## src/rtl/timer_tick_master.sv

```systemverilog
// timer_tick_master
//
// Bus initiator for the system timer's 8-bit register port. A start request
// programs prescaler, compare value and control. After that the block
// services every timer interrupt: it reads STATUS and, on a real match,
// write-clears MATCH. It keeps a 32-bit tick count and a divided scheduler
// tick, so the CPU never has to take a per-tick interrupt.
//
// Request semantics: cfg_start and cfg_stop are level-sampled requests with
// no ready/acknowledge. A request is acted on only in a cycle where the
// current state accepts it (start: IDLE/RUN, stop: RUN). In any other state
// it is dropped, not held. Within RUN, stop wins over start, and start wins
// over timer_irq.
//
// Ports
//   clk, rst_n          clock, asynchronous active-low reset
//   cfg_start/cfg_stop  start / stop requests
//   cfg_prescale[7:0]   prescaler, captured on an accepted start
//   cfg_compare[15:0]   compare value, captured on an accepted start
//   cfg_mode            1 = continuous, 0 = one-shot, captured on start
//   bus_cs/read/write   timer port strobes, one cycle per access
//   bus_addr[2:0]       0 CTRL, 1 STATUS, 4 COMP_L, 5 COMP_H, 6 PRESCALE
//   bus_wdata[7:0]      write data
//   bus_rdata[7:0]      read data, combinational in the bus_read cycle
//   timer_irq           timer interrupt, level
//   tick_count[31:0]    serviced matches since the last accepted start
//   sched_tick          one-cycle pulse every TICK_DIV serviced matches
//   busy                high in INIT0..INIT5 and STOP
//   running             high in RUN, RD_STAT and CLR_STAT
//   dbg_state[3:0]      current FSM state encoding
module timer_tick_master #(
  parameter int unsigned TICK_DIV = 10
) (
  input  logic        clk,
  input  logic        rst_n,
  input  logic        cfg_start,
  input  logic        cfg_stop,
  input  logic [7:0]  cfg_prescale,
  input  logic [15:0] cfg_compare,
  input  logic        cfg_mode,
  output logic        bus_cs,
  output logic        bus_read,
  output logic        bus_write,
  output logic [2:0]  bus_addr,
  output logic [7:0]  bus_wdata,
  input  logic [7:0]  bus_rdata,
  input  logic        timer_irq,
  output logic [31:0] tick_count,
  output logic        sched_tick,
  output logic        busy,
  output logic        running,
  output logic [3:0]  dbg_state
);

  typedef enum logic [3:0] {
    IDLE     = 4'd0,
    INIT0    = 4'd1,
    INIT1    = 4'd2,
    INIT2    = 4'd3,
    INIT3    = 4'd4,
    INIT4    = 4'd5,
    INIT5    = 4'd6,
    RUN      = 4'd7,
    RD_STAT  = 4'd8,
    CLR_STAT = 4'd9,
    STOP     = 4'd10
  } state_e;

  localparam logic [2:0]  ADDR_CTRL     = 3'd0;
  localparam logic [2:0]  ADDR_STATUS   = 3'd1;
  localparam logic [2:0]  ADDR_COMP_L   = 3'd4;
  localparam logic [2:0]  ADDR_COMP_H   = 3'd5;
  localparam logic [2:0]  ADDR_PRESCALE = 3'd6;
  localparam logic [15:0] DIV_LAST      = 16'(TICK_DIV - 1);

  state_e      state_q, state_d;
  logic [7:0]  prescale_q, prescale_d;
  logic [15:0] compare_q, compare_d;
  logic        mode_q, mode_d;
  logic [31:0] tick_count_q, tick_count_d;
  logic [15:0] div_q, div_d;
  logic        sched_q, sched_d;
  logic        cs_q, cs_d;
  logic        rd_q, rd_d;
  logic        wr_q, wr_d;
  logic [2:0]  addr_q, addr_d;
  logic [7:0]  wdata_q, wdata_d;
  logic        busy_q, busy_d;
  logic        running_q, running_d;

  logic        capture;
  logic        service;

  // Next-state and next-output logic. Bus strobes are decoded from the
  // *next* state so they are registered and appear in exactly the cycle the
  // FSM spends in the corresponding state.
  always_comb begin
    state_d      = state_q;
    capture      = 1'b0;
    service      = 1'b0;

    unique case (state_q)
      IDLE: begin
        if (cfg_start) begin
          capture = 1'b1;
          state_d = INIT0;
        end
      end
      INIT0: state_d = INIT1;
      INIT1: state_d = INIT2;
      INIT2: state_d = INIT3;
      INIT3: state_d = INIT4;
      INIT4: state_d = INIT5;
      INIT5: state_d = RUN;
      RUN: begin
        if (cfg_stop) begin
          state_d = STOP;
        end else if (cfg_start) begin
          capture = 1'b1;
          state_d = INIT0;
        end else if (timer_irq) begin
          state_d = RD_STAT;
        end
      end
      // A clear STATUS[0] means the irq was spurious: no write, no count.
      RD_STAT: state_d = bus_rdata[0] ? CLR_STAT : RUN;
      CLR_STAT: begin
        service = 1'b1;
        state_d = RUN;
      end
      STOP:    state_d = IDLE;
      default: state_d = IDLE;
    endcase

    // Config used by the INIT writes must be the value being captured now,
    // because INIT0 is entered on the same edge as the capture.
    prescale_d = capture ? cfg_prescale : prescale_q;
    compare_d  = capture ? cfg_compare  : compare_q;
    mode_d     = capture ? cfg_mode     : mode_q;

    tick_count_d = tick_count_q;
    div_d        = div_q;
    sched_d      = 1'b0;
    if (capture) begin
      tick_count_d = 32'd0;
      div_d        = 16'd0;
    end else if (service) begin
      tick_count_d = tick_count_q + 32'd1;
      if (div_q == DIV_LAST) begin
        div_d   = 16'd0;
        sched_d = 1'b1;
      end else begin
        div_d = div_q + 16'd1;
      end
    end

    cs_d    = 1'b0;
    rd_d    = 1'b0;
    wr_d    = 1'b0;
    addr_d  = 3'd0;
    wdata_d = 8'h00;
    unique case (state_d)
      INIT0:    begin cs_d = 1'b1; wr_d = 1'b1; addr_d = ADDR_CTRL;     wdata_d = 8'h08;             end
      INIT1:    begin cs_d = 1'b1; wr_d = 1'b1; addr_d = ADDR_PRESCALE; wdata_d = prescale_d;        end
      INIT2:    begin cs_d = 1'b1; wr_d = 1'b1; addr_d = ADDR_COMP_L;   wdata_d = compare_d[7:0];    end
      INIT3:    begin cs_d = 1'b1; wr_d = 1'b1; addr_d = ADDR_COMP_H;   wdata_d = compare_d[15:8];   end
      INIT4:    begin cs_d = 1'b1; wr_d = 1'b1; addr_d = ADDR_STATUS;   wdata_d = 8'h01;             end
      // CTRL = enable | irq enable | (continuous << 1)
      INIT5:    begin cs_d = 1'b1; wr_d = 1'b1; addr_d = ADDR_CTRL;     wdata_d = {5'b00001, mode_d, 1'b1}; end
      RD_STAT:  begin cs_d = 1'b1; rd_d = 1'b1; addr_d = ADDR_STATUS;   wdata_d = 8'h00;             end
      CLR_STAT: begin cs_d = 1'b1; wr_d = 1'b1; addr_d = ADDR_STATUS;   wdata_d = 8'h01;             end
      STOP:     begin cs_d = 1'b1; wr_d = 1'b1; addr_d = ADDR_CTRL;     wdata_d = 8'h00;             end
      default:  begin cs_d = 1'b0; end
    endcase

    busy_d    = (state_d inside {INIT0, INIT1, INIT2, INIT3, INIT4, INIT5, STOP});
    running_d = (state_d inside {RUN, RD_STAT, CLR_STAT});
  end

  always_ff @(posedge clk or negedge rst_n) begin
    if (!rst_n) begin
      state_q      <= IDLE;
      prescale_q   <= 8'h00;
      compare_q    <= 16'h0000;
      mode_q       <= 1'b0;
      tick_count_q <= 32'd0;
      div_q        <= 16'd0;
      sched_q      <= 1'b0;
      cs_q         <= 1'b0;
      rd_q         <= 1'b0;
      wr_q         <= 1'b0;
      addr_q       <= 3'd0;
      wdata_q      <= 8'h00;
      busy_q       <= 1'b0;
      running_q    <= 1'b0;
    end else begin
      state_q      <= state_d;
      prescale_q   <= prescale_d;
      compare_q    <= compare_d;
      mode_q       <= mode_d;
      tick_count_q <= tick_count_d;
      div_q        <= div_d;
      sched_q      <= sched_d;
      cs_q         <= cs_d;
      rd_q         <= rd_d;
      wr_q         <= wr_d;
      addr_q       <= addr_d;
      wdata_q      <= wdata_d;
      busy_q       <= busy_d;
      running_q    <= running_d;
    end
  end

  assign bus_cs     = cs_q;
  assign bus_read   = rd_q;
  assign bus_write  = wr_q;
  assign bus_addr   = addr_q;
  assign bus_wdata  = wdata_q;
  assign tick_count = tick_count_q;
  assign sched_tick = sched_q;
  assign busy       = busy_q;
  assign running    = running_q;
  assign dbg_state  = state_q;

endmodule

```

## config.mk

```make
export PLATFORM = ihp-sg13g2
export DESIGN_NAME = timer_tick_master
export DESIGN_NICKNAME = d
export VERILOG_FILES = /design/src/rtl/timer_tick_master.sv
export SDC_FILE = /design/constraint.sdc
export NUM_CORES = 1
export LEC_CHECK = 0
export BUFFER_PORTS_ARGS = -buffer_cell sg13g2_buf_4
export CORE_ASPECT_RATIO = 1.25
export CORE_UTILIZATION = 45
export DETAILED_ROUTE_END_ITERATION = 10
export PLACE_DENSITY = 0.8
export SLEW_MARGIN = 25
export SYNTH_ARGS = -nofsm -noshare
export SYNTH_HDL_FRONTEND = slang
export SYNTH_SLANG_ARGS = --single-unit
```

## constraint.sdc

```tcl
create_clock -name clk -period 1.8 [get_ports clk]
set_clock_uncertainty 0.1 [all_clocks]
set_input_delay 0.45 -clock clk [delete_from_list [all_inputs] [get_ports clk]]
set_output_delay 0.45 -clock clk [all_outputs]
set_load 0.1 [all_outputs]
```

==> results of run 1 <==
-- logic make-up (layout without fill, tap and decap cells) --
group,after synthesis,in the layout
compound gates,34,34
buf+inv,27,172
xor+xnor,44,44
mux,27,27
simple gates,176,176
flops,94,94
-- synthesized netlist by cell type, types with 5 or more instances --
library cell	n
buf_1	9
dfrbpq_1	94
nand4_1	14
nor4_1	11
and2_1	8
mux2_1	27
a21oi_1	5
buf_2	5
nand3_1	15
o21ai_1	15
xnor2_1	18
xor2_1	26
nor3_1	10
inv_1	13
nand2b_1	5
nand2_1	38
nor2_1	55
a22oi_1	9
-- registers in the layout, indices dropped and copies added, names as in the netlist, 3 cells and up --
name	count
bus_addr	3
bus_wdata	8
tick_count	32
prescale_q	8
dbg_state	4
div_q	16
compare_q	16
-- stage by stage --
stage	cell area, sq um	instances	util [%]	hold slack [ps]
final	10100	547	60.0	219
after CTS	10100	547	60.0	222
after detailed placement	9280	515	55.0	208
after global placement	9280	515	55.0	194
after floorplan	7830	402	-	177
after global routing	10100	547	60.0	226
-- routing by layer --
layer	vias up	track usage, %	part of all wire, %
Metal4	0	0	2.1
Metal1	1740	-	-
Metal2	1479	20.1	57
Metal5	-	0	0
Metal3	75	10.6	41
-- cell type report --
type / instances / area, sq um
fillers: 820 / 6750
flip-flops and latches: 94 / 4610
multi-input cells: 281 / 3040
repair buffers: 127 / 1570
clock buffers: 30 / 844
inverters: 13 / 70.8
clock inverters: 2 / 10.9
-- final timing paths --
path	start	to	slack, ps	depth (start not counted)
min reg2reg	prescale_q[3]	prescale_q[3]	220	1
min in group asynchronous	rst_n	tick_count[11]	250	1
min	prescale_q[3]	prescale_q[3]	220	1
max in group asynchronous	rst_n	tick_count[21]	880	3
max	dbg_state[2]	tick_count[14]	160	6
max reg2reg	dbg_state[2]	tick_count[14]	160	6
-- power by group --
group	switching, mW	total, mW	internal, mW
clock network	0.638	2.05	1.41
registers	0.444	4.50	4.05
logic	2.29	3.38	1.09
total	3.37	9.93	6.56
==> impl_metrics.py, run 1 <==
metrics = {
    "critical_path": {
        "critPathLaunchType": "flop",
        "worstSetupPathType": "flop to flop",
        "worstPathArrival_ps": 1710,
        "critPathSlowestCell": "and4_1",
        "cpPeakStageDelay_ps": 350,
        "crit_family": "simple AND/OR/NAND/NOR gates",
        "end_kind": "flop",
        "crit_chain": "nand2b_2 > nor4_2 > and4_1 > nand4_1 > xor2_1 > nor2_1",
        "worst-path-buf-inv": 0,
        "path_max_fanout": 8,
        "cp_data_required_time_ps": 1870,
    },
    "synth": {
        "synth_top_area_share_pct": 58.9,
        "ys_seq_area_share_pct": 58.9,
        "syn_avg_cell_area_sq_um": 19.5,
        "synth_area_leader_cell": "dfrbpq_1",
        "synth-simple-area-share_pct": 20.0,
        "ys_top_cells_by_area": "dfrbpq_1 59%, mux2_1 6.3%, nor2_1 5.1%, xor2_1 4.8%, nand2_1 3.5%",
        "synth-seq-cells": 94,
        "synth_cells": 402,
        "synth_xor_xnor_area_share_pct": 8.16,
        "syn_area_sq_um": 7820,
        "yosysWarnings": 1,
        "yosysUniqueCellTypes": 30,
        "ys.flop_type": "dfrbpq_1",
        "synthMuxAreaShare_pct": 6.26,
        "synth_compound_area_share_pct": 4.43,
        "synth_comb_area_leader": "simple AND/OR/NAND/NOR gates",
        "syn_nets": 440,
    },
    "sta": {
        "hold_violations": 0,
        "setup_tns_ps": 0,
        "min_period_ps": 1640,
        "fanout_violations": 1,
        "setup_viol": 0,
        "slew_headroom_pct": 84.0,
        "rsz0062_at_grt": "no",
        "final-max-slew-violation-count": 0,
        "worstMarginPinSlew_ps": 402,
        "clock.fmax_mhz": 609,
        "fin_ws_ps": 158,
        "period_share_pct": 91.2,
    },
    "clocking": {
        "cts_buffers": 17,
        "cts_setup_buffers": 0,
        "cts_hold_buf": 0,
        "post_cts_resized": 0,
        "cts.path.max_buffers": 2,
        "cts-htree-levels": 4,
        "numClockSinks": 94,
        "cts_tree": "built",
        "insertion_delay_ps": 300,
        "cts.reportedPaths.clkPinSlew_ps": 30,
        "cts_root_buf": "buf_8",
    },
    "floorplan": {
        "start_util_pct": 46.3,
        "die_x_um": 153,
        "dieArea_sq_um": 27900,
        "nWellTaps": 0,
        "rows": 38,
        "core_area_sq_um": 16900,
        "die_height_um": 182,
        "io_pins": 91,
    },
    "run_status": {
        "status": "finished with violations",
        "violations": "fanout limit",
    },
    "placed_design": {
        "place.gp.congestion": 0.519,
        "place_hpwl_mm": 11.4,
        "dp_slack_ps": 156,
        "port_buffers": 83,
    },
    "cells_and_area": {
        "nNetsFinal": 572,
        "drive_gt1_share_pct": 21.0,
        "synthToLayoutAreaGrowth_pct": 29.6,
        "layout_common_cells": "91 x dfrbpq_1, 83 x buf_4, 55 x nor2_1, 50 x buf_1, 38 x nand2_1",
        "final_common_cell": "dfrbpq_1",
        "insertedDiodeCount": 0,
    },
    "drt": {
        "ant_nets": 0,
        "drtIter0Drc": 159,
        "post_drt_wl_per_cell_um": 26.9,
        "wl_metal4_um": 304,
        "drc": 0,
        "routed-wl-metal3_mm": 6.00,
        "wl_mm": 14.7,
        "first_pass_iters": 4,
        "metal2_length_mm": 8.40,
        "vias": 3294,
        "viasPerCell": 6.02,
    },
    "pwr": {
        "power.density_nw_per_um2": 980,
        "p_leak_nw": 505,
        "power.total_mw": 9.93,
        "irDropWorstVdd_uv": 12300,
    },
    "global_route": {
        "overflow": 0,
        "grt_pass1_vias": 3465,
        "grt_pass1_wl_mm": 23.5,
        "antenna_found_initial": 0,
        "grt_max_degree": 17,
        "groute.usage.overall_pct": 7.39,
    },
    "hold_path": {
        "min_path_type": "flop to flop",
    },
    "run": {
        "cap_violations": 0,
    },
}
No activity file was read; power rests on OpenSTA's default activity.
==> run 2: changes to the inputs <==
--- a/config.mk
+++ b/config.mk
@@ -6,9 +6,9 @@
 export NUM_CORES = 1
 export LEC_CHECK = 0
 export BUFFER_PORTS_ARGS = -buffer_cell sg13g2_buf_4
-export CORE_ASPECT_RATIO = 1.25
 export CORE_UTILIZATION = 45
 export DETAILED_ROUTE_END_ITERATION = 10
+export MAX_ROUTING_LAYER = Metal4
 export PLACE_DENSITY = 0.8
 export SLEW_MARGIN = 25
 export SYNTH_ARGS = -nofsm -noshare
==> run 2 against run 1 <==
Net effect:
- the flow still finishes with violations (fanout limit)
- non-clock buffer count is 5 higher
- die area is 0.21% lower
- critical path depth is 3 higher
- cell count is 0.91% higher
- combinational power hardly changed
- core utilization is 1.8 points lower
- power is 7.7% lower
- largest power group unchanged
- highest routed layer unchanged
==> impl_metrics.py, run 2 (same netlist as run 1, synthesis figures left out) <==
metrics = {
    "drt": {
        "drtIter0Drc": 143,
        "wl_metal4_um": 309,
        "drc": 0,
        "metal2_length_mm": 7.94,
        "routed-wl-metal3_mm": 6.05,
        "post_drt_wl_per_cell_um": 25.9,
        "vias": 3346,
        "viasPerCell": 6.06,
        "wl_mm": 14.3,
        "first_pass_iters": 4,
        "ant_nets": 0,
    },
    "run": {
        "cap_violations": 0,
    },
    "sta": {
        "setup_viol": 0,
        "min_period_ps": 1690,
        "rsz0062_at_grt": "no",
        "fanout_violations": 1,
        "slew_headroom_pct": 83.9,
        "period_share_pct": 93.8,
        "hold_violations": 0,
        "worstMarginPinSlew_ps": 404,
        "clock.fmax_mhz": 592,
        "final-max-slew-violation-count": 0,
        "setup_tns_ps": 0,
    },
    "hold_path": {
        "min_path_type": "flop to flop",
        "min_from": "div_q[1]",
        "holdPathStages": 2,
    },
    "pwr": {
        "power.total_mw": 9.16,
        "power.density_nw_per_um2": 931,
        "p_leak_nw": 515,
        "irDropWorstVdd_uv": 11000,
    },
    "critical_path": {
        "rr_worst_depth": 9,
        "path_common_cell": "buf_1",
        "worstSetupPathType": "flop to flop",
        "cpPeakStageDelay_ps": 300,
        "critPathLaunchType": "flop",
        "startpoint": "dbg_state[1]",
        "end_kind": "flop",
        "worstPathArrival_ps": 1800,
        "r2r-start": "dbg_state[1]",
        "path_max_fanout": 8,
        "critPathSlowestCell": "and3_1",
        "cp_data_required_time_ps": 1910,
        "crit_chain": "buf_1 > nand3_1 > o21ai_1 > and3_1 > buf_2 > buf_1 > buf_1 > buf_1 > nor2_1",
    },
    "clocking": {
        "cts.reportedPaths.clkPinSlew_ps": 40,
        "cts_buffers": 17,
        "cts.path.max_buffers": 2,
        "cts-htree-levels": 4,
        "post_cts_resized": 0,
        "insertion_delay_ps": 330,
        "cts_root_buf": "buf_4",
        "numClockSinks": 94,
        "cts_tree": "built",
    },
    "floorplan": {
        "core_area_sq_um": 16900,
        "die_height_um": 167,
        "start_util_pct": 46.3,
        "nWellTaps": 0,
        "io_pins": 91,
        "dieArea_sq_um": 27800,
        "die_x_um": 167,
        "rows": 34,
    },
    "cells_and_area": {
        "final_common_cell": "dfrbpq_1",
        "insertedDiodeCount": 0,
        "nNetsFinal": 577,
        "layout_common_cells": "91 x dfrbpq_1, 85 x buf_4, 55 x nor2_1, 55 x buf_1, 38 x nand2_1",
        "drive_gt1_share_pct": 20.8,
        "instances_no_fill": 552,
        "final_core_util_pct": 58.2,
        "fillerInstances": 845,
        "largest_reg_flops": 32,
        "synthToLayoutAreaGrowth_pct": 25.7,
    },
    "global_route": {
        "overflow": 0,
        "groute.usage.overall_pct": 9.81,
        "grt_pass1_wl_mm": 22.8,
        "grt_pass1_vias": 3458,
        "antenna_found_initial": 0,
        "grt_max_degree": 17,
    },
    "placed_design": {
        "dp_cells": 519,
        "place_hpwl_mm": 11.1,
        "place.gp.congestion": 0.650,
        "port_buffers": 83,
    },
    "run_status": {
        "violations": "fanout limit",
        "status": "finished with violations",
    },
}
## run 2: cell count changes in the layout (fill, tap and decap cells not counted)
cell,previous run,this run
buf_1,50,55
buf_16,16,0
buf_2,5,3
buf_4,83,85
buf_8,3,19
## run 2: through the flow
stage | hold WS [ps] | cell area, sq um | setup slack, ps
floorplan | 177 | 7830 | 10.8
global placement | 189 | 9320 | 111
detailed placement | 200 | 9330 | 52.2
CTS | 198 | 9820 | 49.1
global route | 181 | 9840 | 0.850
finish | 210 | 9840 | 112
## run 2: area by class of cell
type	count	area, sq um	area share (%)
flip-flops and latches	94	4610	46.9
multi-input cells	281	3040	30.9
repair buffers	132	1620	16.5
clock buffers	30	486	4.94
inverters	13	70.8	0.719
clock inverters	2	10.9	0.111
## run 2: critical path, delay by kind of cell, from the launching register on
kind | cells | cell delay, ps
flops | 1 | 220
compound gates | 1 | 100
simple gates | 3 | 450
buf+inv | 5 | 720
## run 2: final timing paths
kind | end | slack (ps)
min in group asynchronous | bus_addr[1] | 220
max in group asynchronous | dbg_state[0] | 870
worst max-delay path | div_q[4] | 110
worst max register to register | div_q[4] | 110
worst min-delay path | div_q[1] | 210
worst min register to register | div_q[1] | 210
## run 2: power by group
group / internal, mW / switching, mW
clock network: 0.754 / 0.532
registers: 4.05 / 0.438
logic: 1.11 / 2.28
## run 2: timing repair
action / 4_1_cts / 5_1_grt
hold buffers: 0 / 0
setup buffers: 0 / 1
setup endpoints to repair: 0 / 7
## run 2: routing by layer
metal	GRT usage [%]	share of wire, %
Metal2	18.7	56
Metal3	10.5	42
Metal4	0	2.2
Metal5	-	0
==> run 3: changes to the inputs <==
--- a/config.mk
+++ b/config.mk
@@ -6,10 +6,11 @@
 export NUM_CORES = 1
 export LEC_CHECK = 0
 export BUFFER_PORTS_ARGS = -buffer_cell sg13g2_buf_4
-export CORE_UTILIZATION = 45
+export CORE_UTILIZATION = 53
 export DETAILED_ROUTE_END_ITERATION = 10
 export MAX_ROUTING_LAYER = Metal4
-export PLACE_DENSITY = 0.8
+export PLACE_DENSITY = 0.9
+export RECOVER_POWER = 100
 export SLEW_MARGIN = 25
 export SYNTH_ARGS = -nofsm -noshare
 export SYNTH_HDL_FRONTEND = slang
==> constraint.sdc (replaced) <==
create_clock -name clk -period 1.8 [get_ports clk]
set_clock_uncertainty 0.1 [all_clocks]
set_input_delay 0.09 -clock clk [delete_from_list [all_inputs] [get_ports clk]]
set_output_delay 0.09 -clock clk [all_outputs]
set_load 0.1 [all_outputs]
==> run 3 against run 2 <==
Net effect:
- the flow still finishes with violations (fanout limit)
- sequential share of layout area is essentially flat
- largest cell class unchanged
- routed wire length grew 21%
- critical endpoint is now tick_count[18]
- cell count grew 3.8%
- critical path type unchanged
- worst hold slack lost 130 ps
- sequential power is essentially flat
==> impl_metrics.py, run 3 (same netlist as run 1, synthesis figures left out) <==
metrics = {
    "sta": {
        "period_share_pct": 94.3,
        "rsz0062_at_grt": "no",
        "final-max-slew-violation-count": 0,
        "clock.fmax_mhz": 589,
        "min_period_ps": 1700,
        "setup_tns_ps": 0,
        "worstMarginPinSlew_ps": 452,
        "hold_violations": 0,
        "slew_headroom_pct": 82.0,
        "fanout_violations": 1,
        "setup_viol": 0,
    },
    "cells_and_area": {
        "insertedDiodeCount": 0,
        "final_common_cell": "buf_1",
        "nNetsFinal": 598,
        "drive_gt1_share_pct": 10.1,
        "final_cell_area_sq_um": 9840,
        "layout_common_cells": "104 x buf_1, 91 x dfrbpq_1, 55 x nor2_1, 38 x nand2_1",
        "largest_reg_flops": 32,
        "synthToLayoutAreaGrowth_pct": 25.8,
        "fillerInstances": 586,
    },
    "critical_path": {
        "critPathLaunchType": "flop",
        "crit_chain": "nand3_1 > o21ai_1 > and3_1 > buf_1 > buf_8 > buf_1 > nor2_1",
        "cpPeakStageDelay_ps": 310,
        "reg2reg_to": "tick_count[18]",
        "r2r-start": "dbg_state[0]",
        "worstSetupPathType": "flop to flop",
        "cp-endpoint": "tick_count[18]",
        "worst-path-buf-inv": 3,
        "startpoint": "dbg_state[0]",
        "critPathSlowestCell": "and3_1",
        "crit_family": "buffers and inverters",
        "rr_worst_depth": 7,
        "regToRegSetupSlack_ps": 100,
        "path_common_cell": "buf_1",
        "path_max_fanout": 8,
        "path_depth": 7,
        "end_kind": "flop",
        "worstPathArrival_ps": 1810,
        "cp_data_required_time_ps": 1910,
    },
    "global_route": {
        "overflow": 0,
        "grt_max_degree": 17,
        "groute.usage.overall_pct": 13.5,
        "grt_pass1_vias": 3760,
        "antenna_found_initial": 0,
        "grt_pass1_wl_mm": 26.6,
    },
    "placed_design": {
        "place_hpwl_mm": 11.3,
        "dpl_cell_area_sq_um": 9300,
        "port_buffers": 83,
        "place.gp.congestion": 0.619,
    },
    "clocking": {
        "numClockSinks": 94,
        "cts_buffers": 17,
        "cts_tree": "built",
        "cts.path.max_buffers": 2,
        "cts.reportedPaths.clkPinSlew_ps": 40,
        "cts-htree-levels": 4,
        "insertion_delay_ps": 340,
        "cts_root_buf": "buf_4",
    },
    "drt": {
        "post_drt_wl_per_cell_um": 30.2,
        "ant_nets": 0,
        "routed-wl-metal3_mm": 6.66,
        "vias": 3760,
        "wl_mm": 17.3,
        "wl_metal4_mm": 1.33,
        "first_pass_iters": 4,
        "top_layer": "Metal4",
        "drc": 0,
        "viasPerCell": 6.56,
        "drtIter0Drc": 246,
        "metal2_length_mm": 9.35,
    },
    "run": {
        "cap_violations": 0,
    },
    "floorplan": {
        "start_util_pct": 55.2,
        "die_x_um": 156,
        "dieArea_sq_um": 24500,
        "io_pins": 91,
        "nWellTaps": 0,
        "rows": 31,
        "die_height_um": 156,
        "core_area_sq_um": 14200,
    },
    "pwr": {
        "power.density_nw_per_um2": 917,
        "p_leak_nw": 352,
        "irDropWorstVdd_uv": 10800,
    },
    "run_status": {
        "violations": "fanout limit",
        "status": "finished with violations",
    },
    "hold_path": {
        "min_path_type": "input pin to flop",
        "holdPathStages": 5,
    },
}
## run 3: changes by cell type in the layout (fill, tap and decap cells not counted)
cell and change:
buf_4 -55, dlygate4sd3_1 +30, buf_2 -2, and4_2 +1
and4_1 -1, buf_8 -1, buf_1 +49
## run 3: worst min path at each step
stage                        start           end  slack [ps]
floorplan                    rst_n   bus_addr[0]          90
global placement    cfg_compare[3]  compare_q[3]         190
detailed placement  cfg_compare[3]  compare_q[3]         190
CTS                       cfg_stop  dbg_state[3]          70
global route              cfg_stop  dbg_state[3]          80
finish                    cfg_stop  dbg_state[3]          80
## run 3: metrics by stage
step | util, % | setup slack [ps] | cells | total power, mW | hold slack [ps]
2_1_floorplan | - | 10.8 | 402 | 6.85 | 87.0
3_3_place_gp | 65.6 | 221 | 511 | 7.81 | 188
3_5_place_dp | 65.6 | 171 | 511 | 7.92 | 186
4_1_cts | 72.6 | 143 | 573 | 9.27 | 65.6
5_1_grt | 69.5 | 15.8 | 573 | 9.39 | 76.3
6_report | 69.5 | 102 | 573 | 9.02 | 80.2
## run 3: tightest hold or removal path, cell delays in order
cell and delay [ps]:
buf_4 70, a21o_1 100, nand4_1 60, and2_1 120, inv_1 50
## run 3: layer usage
layer / GRT usage [%] / vias to the layer above
Metal5: - / -
Metal4: 0.859 / 0
Metal3: 13.2 / 215
Metal2: 26.5 / 1760
Metal1: - / 1785
## run 3: area by class of cell
cell class                      instances  area, sq um  area share (%)
Sequential cell                        94         4610            46.8
Multi-Input combinational cell        281         3040            30.9
Clock inverter                          2         10.9           0.111
Inverter                               13         70.8           0.719
Timing Repair Buffer                  153         1630            16.5
Clock buffer                           30          486            4.94
## run 3: timing repair
| item | CTS | global route |
|---|---|---|
| endpoints found under the hold margin | 41 | 0 |
| endpoints found under the setup margin | 0 | 1 |
| gates resized for setup | 0 | 1 |
| setup buffers | 0 | 0 |
| hold buffers | 30 | 0 |
## run 3: power breakdown
part           switching, mW  internal (mW)  total (mW)
Sequential             0.464           4.05        4.51
Combinational           2.37          0.833        3.21
Clock                  0.554          0.755        1.31
